$ cat config.mk
export PLATFORM = ihp-sg13g2
export DESIGN_NAME = switch_debouncer_flat
export DESIGN_NICKNAME = d
export VERILOG_FILES = /design/src/rtl/switch_debouncer_if.sv /design/src/rtl/switch_debouncer.sv /design/src/flat_wrapper.sv
export SDC_FILE = /design/constraint.sdc
export NUM_CORES = 1
export LEC_CHECK = 0
export ABC_AREA = 1
export BUFFER_PORTS_ARGS = -buffer_cell sg13g2_buf_4
export CAP_MARGIN = 20
export CORE_UTILIZATION = 32
export CTS_BUF_LIST = sg13g2_buf_4
export CTS_CLUSTER_SIZE = 4
export DETAILED_ROUTE_END_ITERATION = 6
export GPL_ROUTABILITY_DRIVEN = 1
export PLACE_DENSITY_LB_ADDON = 0.05
export SYNTH_ARGS = -nofsm -noshare
export SYNTH_HDL_FRONTEND = slang
export SYNTH_SLANG_ARGS = --single-unit
export TNS_END_PERCENT = 10
$ cat constraint.sdc
create_clock -name clk -period 1.7 [get_ports clk]
set_input_delay 0.255 -clock clk [delete_from_list [all_inputs] [get_ports clk]]
set_output_delay 0.255 -clock clk [all_outputs]
set_load 0.005 [all_outputs]
$ cat src/rtl/switch_debouncer_if.sv
// Switch debouncer signal bundle: raw switch in, debounced level and rise tick out.
interface switch_debouncer_if;
  logic sw;
  logic db_level;
  logic db_tick;

  modport master (output sw, input db_level, input db_tick);
  modport slave  (input sw, output db_level, output db_tick);
endinterface

$ cat src/rtl/switch_debouncer.sv
// Switch debouncer: two-flop synchronizer feeding a four-state FSM with an
// N-bit down-counter that requires 2^N stable cycles before changing level.
module switch_debouncer #(
  parameter int unsigned N = 20
) (
  input  logic               clk,
  input  logic               reset,
  switch_debouncer_if.slave  dbif
);

  localparam int unsigned CW = N;

  typedef enum logic [1:0] {
    ZERO  = 2'b00,
    WAIT1 = 2'b01,
    ONE   = 2'b10,
    WAIT0 = 2'b11
  } state_e;

  state_e        state_q, state_d;
  logic [CW-1:0] q_q, q_d;
  logic          s1_q, s1_d;
  logic          sw_sync_q, sw_sync_d;
  logic          db_level_q, db_level_d;
  logic          db_tick_q, db_tick_d;

  // Synchronizer inputs: only sw_sync_q is seen by the state machine.
  always_comb begin
    s1_d      = dbif.sw;
    sw_sync_d = s1_q;
  end

  // Next-state, counter and registered-output logic.
  always_comb begin
    state_d = state_q;
    q_d     = q_q;
    case (state_q)
      ZERO: begin
        if (sw_sync_q) begin
          state_d = WAIT1;
          q_d     = '1;
        end
      end
      WAIT1: begin
        if (!sw_sync_q) begin
          state_d = ZERO;
        end else if (q_q != '0) begin
          q_d = q_q - CW'(1);
        end else begin
          state_d = ONE;
        end
      end
      ONE: begin
        if (!sw_sync_q) begin
          state_d = WAIT0;
          q_d     = '1;
        end
      end
      WAIT0: begin
        if (sw_sync_q) begin
          state_d = ONE;
        end else if (q_q != '0) begin
          q_d = q_q - CW'(1);
        end else begin
          state_d = ZERO;
        end
      end
      default: begin
        state_d = ZERO;
        q_d     = '0;
      end
    endcase
    db_level_d = (state_d == ONE) || (state_d == WAIT0);
    db_tick_d  = (state_q == WAIT1) && (state_d == ONE);
  end

  // State, counter, synchronizer and output registers with async reset.
  always_ff @(posedge clk or negedge reset) begin
    if (!reset) begin
      state_q    <= ZERO;
      q_q        <= '0;
      s1_q       <= 1'b0;
      sw_sync_q  <= 1'b0;
      db_level_q <= 1'b0;
      db_tick_q  <= 1'b0;
    end else begin
      state_q    <= state_d;
      q_q        <= q_d;
      s1_q       <= s1_d;
      sw_sync_q  <= sw_sync_d;
      db_level_q <= db_level_d;
      db_tick_q  <= db_tick_d;
    end
  end

  assign dbif.db_level = db_level_q;
  assign dbif.db_tick  = db_tick_q;

endmodule

$ cat src/flat_wrapper.sv
// flat-port wrapper written by rule: the top's interface ports become plain ports
module switch_debouncer_flat 
#(
  parameter int unsigned N = 20
)
  (clk, reset, dbif_sw, dbif_db_level, dbif_db_tick);
  switch_debouncer_if dbif_i ();
  input  logic clk;
  input  logic reset;
  input wire logic [$bits(dbif_i.sw)-1:0] dbif_sw;
  output wire logic [$bits(dbif_i.db_level)-1:0] dbif_db_level;
  output wire logic [$bits(dbif_i.db_tick)-1:0] dbif_db_tick;
  assign dbif_i.sw = dbif_sw;
  assign dbif_db_level = dbif_i.db_level;
  assign dbif_db_tick = dbif_i.db_tick;
  switch_debouncer #(.N(N)) u_core (.clk(clk), .reset(reset), .dbif(dbif_i));
endmodule
Word level (Yosys, flattened, before mapping). Cells that the tools add are included.

Add/sub/neg operators: 1. $mul: 0. Divide/modulo/power cells: 0. Order comparisons: 0. Equal/unequal tests: 9. Shift-type cells: 0. Mux-type cells: 13. Bitwise gates (word level): 0. Reductions and logical operators: 5.

Operator list (number): $mux W20 (5); $pmux W20 S4 (1); $reduce_bool A20 Y1 (1); $sub A20 B1 Y20 const B (1); $mux W2 (6); $eq A2 B2 Y1 const B (4); $pmux W2 S4 (1); $ne A2 B1 Y1 const B (2); $ne A2 B2 Y1 const B (2); $reduce_and A4 Y1 (1); $eq A2 B1 Y1 const B (1); $logic_not A2 Y1 (1); $logic_and A1 B1 Y1 (1); $logic_or A1 B1 Y1 (1).

Flip-flop bits (word level): 26. Bits in latches: 0. Bits in writable memories: 0. ROM bits: 0. Input port bits: 3. Output and inout port bits: 2. Word-level logic and storage cells: 34. Memories: 0.

Logic depth before layout (Yosys ltp). Gate-level depths: netlist of run 1.

Word-level depth: 6. Gate-level depth with buffers: 10. Depth with buffers taken out: 10.

Worst setup path before layout of run 1. Ideal clock, no wire load.

Kind: register -> register. Start: reg u_core.q_q[0]. End: reg u_core.q_q[10]. Library setup time: 127 ps. Arrival: 1076 ps. Data required time: 1573 ps. Path slack: 497 ps. Stages on the path, launching flop included: 11. Path buffers: 1. Clock period less this slack: 1203 ps. Cell sequence: dfrbpq_1 nor2_2 nand2_2 nor2_2 nand4_1 nor2_2 nand2_2 nand2_2 buf_8 nand2_1 o21ai_1.

Longest elaborated chain between the ends: 4. Elaborated cells on any way between the ends: 6. Classes of those cells: 1 x add/sub; 4 x mux; 1 x reduce/logical.

Ends and longest elaborated chain: start, declared (line switch_debouncer.sv:21) `logic [CW-1:0] q_q, q_d;`; start signal, assigned (line switch_debouncer.sv:88) `q_q <= q_d;`; $sub A20 B1 Y20 or $reduce_bool A20 Y1 (tied branches); $mux W20 * (line switch_debouncer.sv:47, switch_debouncer.sv:62); $mux W20, on equally long branches (line switch_debouncer.sv:60, switch_debouncer.sv:45); $pmux W20 S4 * (line switch_debouncer.sv:37) `case (state_q)`.

Every way passes the cells marked *; elsewhere a longest branch is shown, timed or not. The select of a mux whose other input is x is not followed. A chain may end at the register's enable or synchronous reset.

Final worst setup path of run 1.
Start: reg u_core.q_q[0]. End: reg u_core.q_q[1].

The elaborated chain is that of the path after synthesis.

==> results of run 1 <==
[cells in the mapped netlist]
cell type | number | area share (%)
nor4_1 | 1 | 0.44
dfrbpq_1 | 25 | 50
nand3_1 | 7 | 2.6
nand2_1 | 51 | 15
a21o_1 | 2 | 1.0
and2_1 | 2 | 0.74
or3_1 | 1 | 0.52
a21oi_1 | 2 | 0.74
buf_8 | 1 | 0.96
nand4_1 | 2 | 0.88
o21ai_1 | 26 | 9.6
nor2_2 | 3 | 1.3
nor2_1 | 15 | 4.4
nand2_2 | 4 | 1.8
xor2_1 | 1 | 0.59
buf_4 | 3 | 1.8
inv_1 | 21 | 4.6
nor2b_1 | 3 | 1.1
nor3_1 | 5 | 1.8
buf_1 | 1 | 0.29
[routing by layer]
metal	routed length (µm)	vias up	GRT usage [%]	part of all wire [%]
Metal4	109	0	0.184	2.7
Metal3	1850	13	6.56	46
Metal1	-	612	-	-
Metal2	2040	507	9.18	51
Metal5	0	-	0	0
[power by group through the flow]
stage	Clock (mW)	Combinational, mW	Sequential (mW)
2_1_floorplan	0	0.0762	0.852
3_3_place_gp	0	0.0994	0.859
3_5_place_dp	0	0.0996	0.859
4_1_cts	0.264	0.101	0.848
5_1_grt	0.288	0.116	0.852
6_report	0.254	0.100	0.849
[worst max-delay path: stages, from the launching register on]
cell and delay (ps):
dfrbpq_1 210, nor2_2 100, nand2_2 110, nor2_2 100, nand4_1 210, nor3_1 130, nor2b_1 160, buf_1 190
o21ai_1 80, nand2_1 70
[worst paths after layout]
kind,endpoint,slack (ps),cells past startpoint
hold / removal,u_core.s1_q,140,1
min in group asynchronous,u_core.q_q[15],250,1
max in group asynchronous,u_core.q_q[9],1120,2
hold reg to reg,u_core.sw_sync_q,200,0
setup / recovery,u_core.q_q[1],230,9
setup reg to reg,u_core.q_q[1],230,9
[through the flow]
step,total power [mW],setup WS [ps]
4_1_cts,1.21,207
5_1_grt,1.26,59.8
6_report,1.20,227
3_3_place_gp,0.959,250
2_1_floorplan,0.928,497
3_5_place_dp,0.958,225
[kinds of logic after synthesis]
family          synth area share (%)
compound gates                  11.3
xor+xnor                       0.590
buf+inv                         7.66
flops                           49.7
simple gates                    30.7
[cell type report]
class / instances / area share, %
timing repair buffer: 14 / 5.08
inverter: 21 / 4.38
multi-input combinational: 125 / 40.2
sequential: 25 / 46.9
clock buffer: 5 / 2.78
clock inverter: 3 / 0.626
[registers in the layout, indices dropped and copies added (netlist names)]
register / flops
u_core.dbif.db_level: 1
u_core.dbif.db_tick: 1
u_core.q_q: 20
u_core.s1_q: 1
u_core.state_q: 1
u_core.sw_sync_q: 1
==> impl_metrics.yaml, run 1 <==
clocking:
  clock-root-buffer: "buf_4"
  cts_tree: "built"
  post-cts-setup-buffer-count: 0
  htreeDepth: 2
  cts.hold.buffers_added: 0
  numCtsBuffers: 5
  post_cts_resized: 0
  clock_sinks: 25
  clk-insertion-delay-late_ps: 200
  ctsLongestPathBuffers: 2
  clk_pin_slew_worst_paths_ps: 50
critical_path:
  critical_path_arrival_ps: 1560
  worst_r2r_startpoint: "u_core.q_q[0]"
  path_max_fanout: 8
  crit_path_start_kind: "flop"
  setup.worst_path.end_class: "flop"
  worst_endpoint_required_time_ps: 1790
  worstSetupStartpoint: "u_core.q_q[0]"
  critPathKind: "reg2reg"
power:
  p_seq_share_pct: 70.5
  power.density_nw_per_um2: 461
  p_switching_mw: 0.226
  cellLeakagePower_nw: 298
  share_comb_of_total_power_pct: 8.3
  internal-power_mw: 0.977
  clock_power_share_pct: 21.1
  irDropWorstVdd_v: 0.00414
  power.switching_fraction_pct: 18.8
cells_and_area:
  layout.area.seq_um2: 1220
  finalNetCount: 195
  area_taken_by_multi_input_logic_gates_um2: 1050
  instances_no_fill: 193
  syn2layout_area_growth_pct: 5.97
  diodes: 0
  share_of_final_layout_standard_cells_stronger_than_drive_strength_1_pct: 8.81
  layout.core_utilization_pct: 35.9
  most-common-layout-cells: "nand2_1, o21ai_1, dfrbpq_1, inv_1, nor2_1"
  layout.cells.most_common: "nand2_1"
  design_area_um2: 2610
  fill_cells: 484
yosys:
  yosys_warnings: 1
  postSynthNetCount: 179
  synth_sequential_area_ratio_pct: 49.7
  synth.avg_cell_area_um2: 14.0
  postSynthRegisterBits: 25
  syn_area_um2: 2460
  synth.distinct_cells: 20
  synthesis.instances: 176
routing:
  num_vias: 1132
  vias_per_cell: 5.87
  drt_pre_antenna_iters: 4
  routedWlPerCell_um: 20.7
  detail-route-antenna-nets: 0
  detail_route.drc_violations: 0
  totalWireLength_mm: 4.00
  dr.first_iter.drc_count: 48
die:
  taps: 0
  design.portCount: 5
  start_util_pct: 33.9
  dieArea_um2: 15100
  num_rows: 22
  floorplan_die_height_um: 123
  core_um2: 7260
  die-width_um: 123
job:
  maxCapViolCount: 0
sta:
  hold_violations: 0
  post_route_skew_ps: 8.01
  max_freq_mhz: 679
  final-max-slew-violation-count: 0
  layout_worst_path_cycle_share_pct: 86.6
  slew_worst_pin_ps: 308
  fin_tns_setup_ps: 0
  whs_ps: 144
  timing.final.crit_period_ps: 1470
  final-setup-viol-count: 0
  timing.slew.headroom_pct: 87.7
  pins_over_their_fanout_limit: 0
  rsz0062_at_grt: "false"
place:
  post_dp_area_um2: 2520
  post-place-cells: 185
  place.gp.congestion: 0.452
  buffer_ports.inserted: 4
  dpl.hpwl_mm: 2.93
min_path:
  hold_path_startpoint: "dbif_sw"
  worst_hold_path_type: "in2reg"
global_route:
  grt_pass1_vias: 1175
  grt_max_degree: 9
  grt.total_usage_pct: 3.90
  initial_antenna_violation_count: 0
  grt_overflow: 0
  global_route_wire_length_before_repair_mm: 6.60
outcome:
  run_status: "complete, no violations"
No activity file was read; power rests on OpenSTA's default activity.
==> inputs of run 2 (changes only) <==
--- a/config.mk
+++ b/config.mk
@@ -9,3 +9,3 @@
 export BUFFER_PORTS_ARGS = -buffer_cell sg13g2_buf_4
-export CAP_MARGIN = 20
+export CAP_MARGIN = 0
 export CORE_UTILIZATION = 32
==> constraint.sdc (replaced) <==
create_clock -name clk -period 1.7 [get_ports clk]
set_input_delay 0.085 -clock clk [delete_from_list [all_inputs] [get_ports clk]]
set_output_delay 0.085 -clock clk [all_outputs]
set_load 0.005 [all_outputs]
==> run 2 against run 1 <==
Compared with the run above: die area did not move; flip-flop and latch count unchanged; cell count is 0.52% higher; highest routed layer unchanged; cell area increased by 0.70%; clock power shrank 4%; sequential power is essentially flat; non-clock buffer count increased by 1; worst setup slack improved by 32 ps; critical path depth grew 1.
==> impl_metrics.yaml, run 2 (synthesized netlist as in run 1, its figures left out) <==
die:
  taps: 0
  num_rows: 22
  start_util_pct: 33.9
  die-width_um: 123
  floorplan_die_height_um: 123
  core_um2: 7260
  design.portCount: 5
  dieArea_um2: 15100
power:
  cellLeakagePower_nw: 296
  power.density_nw_per_um2: 455
  irDropWorstVdd_v: 0.00259
critical_path:
  worst_endpoint_required_time_ps: 1780
  critical_path_arrival_ps: 1520
  r2r_slack_ps: 260
  setup.worst_path.end_class: "flop"
  cpMaxStageDelayCell: "nand4_1"
  largest_stage_delay_on_the_critical_path_ps: 240
  worst_path_most_repeated_cell: "nand2_1"
  path_max_fanout: 8
  worstPathCellList: "inv_1 -> nand2_1 -> nor2_1 -> nand4_1 -> nor2_2 -> nand2_2 -> nand2_2 -> buf_2 -> nand2_1 -> nand2_1"
  crit_path_start_kind: "flop"
  critPathKind: "reg2reg"
routing:
  detail-route-antenna-nets: 0
  routedWlPerCell_um: 19.9
  route.top_layer_used: "Metal4"
  metal2_length_mm: 2.02
  drt_pre_antenna_iters: 4
  dr.first_iter.drc_count: 26
  detail_route.drc_violations: 0
  metal3RoutedLength_mm: 1.83
  num_vias: 1102
  wl_metal4_um: 5
  vias_per_cell: 5.68
  totalWireLength_mm: 3.85
cells_and_area:
  finalNetCount: 196
  registers.top_by_ff_count: "u_core.q_q"
  diodes: 0
  layout.cells.most_common: "nand2_1"
  syn2layout_area_growth_pct: 6.71
  instances_no_fill: 194
  share_of_final_layout_standard_cells_stronger_than_drive_strength_1_pct: 9.28
  most-common-layout-cells: "nand2_1, o21ai_1, dfrbpq_1, inv_1, nor2_1"
  fill_cells: 485
  largest_reg_flops: 20
sta:
  post_route_skew_ps: 2.37
  layout_worst_path_cycle_share_pct: 84.8
  post-route-worst-setup-slack_ps: 259
  slew_worst_pin_ps: 298
  hold_violations: 0
  fin_tns_setup_ps: 0
  rsz0062_at_grt: "false"
  max_freq_mhz: 694
  timing.final.crit_period_ps: 1440
  timing.slew.headroom_pct: 88.1
  pins_over_their_fanout_limit: 0
  final-max-slew-violation-count: 0
  final-setup-viol-count: 0
place:
  post-place-cells: 185
  dpl.hpwl_mm: 2.90
  buffer_ports.inserted: 4
  place.gp.congestion: 0.445
  dp_slack_ps: 272
clocking:
  numCtsBuffers: 5
  clock_sinks: 25
  clk-insertion-delay-late_ps: 200
  clock-root-buffer: "buf_4"
  cts.hold.buffers_added: 1
  htreeDepth: 2
  post_cts_resized: 0
  ctsLongestPathBuffers: 2
  clk_pin_slew_worst_paths_ps: 50
  post-cts-setup-buffer-count: 0
  cts_tree: "built"
global_route:
  grt_max_degree: 9
  grt_overflow: 0
  global_route_wire_length_before_repair_mm: 6.48
  initial_antenna_violation_count: 0
  grt.total_usage_pct: 3.78
  grt_pass1_vias: 1180
outcome:
  run_status: "complete, no violations"
job:
  maxCapViolCount: 0
min_path:
  worst_hold_path_type: "in2async"
run 2: cell count changes in the layout (fill, tap and decap cells not counted):
cell           delta
buf_1             -1
buf_2             +1
dlygate4sd3_1     +1
run 2: critical path: cells and delay by family (launching register included):
family / cells / cell delay [ps]
buffers and inverters: 2 / 240
flip-flops: 1 / 190
AND/OR/NAND/NOR: 8 / 900
run 2: layout make-up:
cell class / count / area (µm²) / area share [%]
Inverter: 21 / 114 / 4.35
Timing Repair Buffer: 15 / 151 / 5.73
Clock inverter: 3 / 16.3 / 0.622
Clock buffer: 5 / 72.6 / 2.76
Multi-Input combinational cell: 125 / 1050 / 39.9
Sequential cell: 25 / 1220 / 46.6
run 2: through the flow:
stage | instance area [µm²] | utilization, % | hold slack [ps] | total power, mW
detailed placement | 2520 | 34.7 | 177 | 0.958
global route | 2630 | 36.2 | 67.8 | 1.25
floorplan | 2460 | - | 117 | 0.928
CTS | 2630 | 36.2 | 76.4 | 1.21
global placement | 2520 | 34.7 | 178 | 0.958
finish | 2630 | 36.2 | 82.5 | 1.19
run 2: worst paths after layout:
kind	start	end	cells after the start
max in group asynchronous	reset	u_core.q_q[5]	3
worst max-delay path	u_core.q_q[6]	u_core.q_q[7]	10
min in group clk	u_core.s1_q	u_core.sw_sync_q	0
worst min register to register	u_core.s1_q	u_core.sw_sync_q	0
worst max register to register	u_core.q_q[6]	u_core.q_q[7]	10
worst min-delay path	reset	u_core.s1_q	1
run 2: power breakdown:
group	switching (mW)	total [mW]	internal (mW)
clock	0.131	0.245	0.114
sequential	0.0249	0.850	0.825
combinational	0.0602	0.0997	0.0395
run 2: metal layers:
layer,global-route usage [%],vias up
Metal1,-,614
Metal2,8.42,486
Metal3,6.87,2
Metal4,0,0
Metal5,0,-
==> inputs of run 3 (changes only) <==
Clock period 1.7 ns to 1.36 ns, I/O delays scaled along.
==> run 3 against run 2 <==
Compared with the run above: worst setup slack got worse by 140 ps; combinational power rose by 45%; global-route usage rose by 0.15 points; core utilization is 2.4 points higher; count of clock-buffer cells in the layout unchanged; die area did not move.
==> impl_metrics.yaml, run 3 (synthesized netlist as in run 1, its figures left out) <==
routing:
  vias_per_cell: 5.65
  dr.first_iter.drc_count: 47
  drt_pre_antenna_iters: 4
  routedWlPerCell_um: 19.5
  num_vias: 1175
  detail-route-antenna-nets: 0
  totalWireLength_mm: 4.06
  detail_route.drc_violations: 0
cells_and_area:
  most-common-layout-cells: "nand2_1, o21ai_1, dfrbpq_1, inv_1, buf_1"
  fill_cells: 496
  layout.core_utilization_pct: 38.6
  diodes: 0
  registers.top_by_ff_count: "u_core.q_q"
  largest_reg_flops: 20
  share_of_final_layout_standard_cells_stronger_than_drive_strength_1_pct: 14.4
  layout.cells.most_common: "nand2_1"
  syn2layout_area_growth_pct: 13.8
  finalNetCount: 210
  instances_no_fill: 208
clocking:
  clk-insertion-delay-late_ps: 200
  clock_sinks: 25
  clk_pin_slew_worst_paths_ps: 50
  clock-root-buffer: "buf_4"
  ctsLongestPathBuffers: 2
  numCtsBuffers: 5
  cts_tree: "built"
  htreeDepth: 2
global_route:
  grt_max_degree: 9
  grt_pass1_vias: 1200
  grt.total_usage_pct: 3.93
  global_route_wire_length_before_repair_mm: 6.78
  initial_antenna_violation_count: 0
  grt_overflow: 0
job:
  maxCapViolCount: 0
place:
  dpl.hpwl_mm: 3.03
  post-place-cells: 194
  place.gp.congestion: 0.454
  buffer_ports.inserted: 4
sta:
  post_route_skew_ps: 8.25
  final-setup-viol-count: 0
  pins_over_their_fanout_limit: 0
  timing.slew.headroom_pct: 90.1
  max_freq_mhz: 805
  slew_worst_pin_ps: 247
  hold_violations: 0
  final-max-slew-violation-count: 0
  layout_worst_path_cycle_share_pct: 91.4
  timing.final.crit_period_ps: 1240
power:
  irDropWorstVdd_v: 0.00517
  power.density_nw_per_um2: 541
  cellLeakagePower_nw: 285
critical_path:
  critical_path_arrival_ps: 1310
  critPathKind: "reg2reg"
  worst_endpoint_required_time_ps: 1430
  setup.worst_path.end_class: "flop"
  path_max_fanout: 8
  crit_path_start_kind: "flop"
outcome:
  run_status: "complete, no violations"
die:
  core_um2: 7260
  num_rows: 22
  dieArea_um2: 15100
  die-width_um: 123
  start_util_pct: 33.9
  design.portCount: 5
  taps: 0
  floorplan_die_height_um: 123
min_path:
  worst_hold_path_type: "in2async"
[run 3: what timing repair did]
action                                  in CTS  in global routing
endpoints found under the setup margin       0                 19
hold buffers                                 1                  0
gates resized for setup                      0                 11
setup buffers                                0                  5
endpoints found under the hold margin        1                  0
[run 3: metal layers]
metal | vias to the layer above | global-route usage, % | routed length, µm
Metal5 | - | 0 | 0
Metal4 | 0 | 0 | 41
Metal3 | 10 | 6.36 | 1790
Metal2 | 523 | 9.77 | 2230
Metal1 | 642 | - | -
[run 3: worst paths after layout]
check | endpoint | start | cells after the start | slack (ps)
max | u_core.q_q[12] | u_core.q_q[0] | 11 | 120
min | u_core.state_q[0] | reset | 1 | 70
max reg2reg | u_core.q_q[12] | u_core.q_q[0] | 11 | 120
min reg2reg | u_core.sw_sync_q | u_core.s1_q | 0 | 200
max in group asynchronous | u_core.q_q[15] | reset | 2 | 970
min in group clk | u_core.sw_sync_q | u_core.s1_q | 0 | 200
[run 3: final cells by class]
| type | instances | area, µm² | share of cell area [%] |
|---|---|---|---|
| clock inverter | 3 | 16.3 | 0.583 |
| multi-input combinational | 125 | 1070 | 38.2 |
| sequential | 25 | 1230 | 43.8 |
| clock buffer | 5 | 72.6 | 2.59 |
| inverter | 21 | 116 | 4.15 |
| timing repair buffer | 29 | 299 | 10.7 |
[run 3: critical path, cell delays in order, from the launching register on]
cell	delay [ps]
dfrbpq_2	200
nor2_2	90
nand2_2	70
nor2_2	100
nand4_1	120
buf_2	110
nor2_2	70
nand2_2	60
nand2_2	100
buf_8	110
nand2_1	50
o21ai_1	40
[run 3: metrics by stage]
stage               area [µm²]  setup WS [ps]  setup TNS, ps  power (mW)  hold WS, ps
CTS                       2720           54.0              0        1.52         66.9
detailed placement        2620           66.5              0        1.21          160
global route              2800          -2.33          -2.33        1.58         62.1
global placement          2620           57.0              0        1.21          161
floorplan                 2460            157              0        1.16          100
finish                    2800            118              0        1.51         72.0
[run 3: power by group]
part / total, mW / switching (mW) / internal [mW]
Combinational: 0.145 / 0.0852 / 0.0599
Clock: 0.311 / 0.168 / 0.143
Sequential: 1.06 / 0.0271 / 1.03
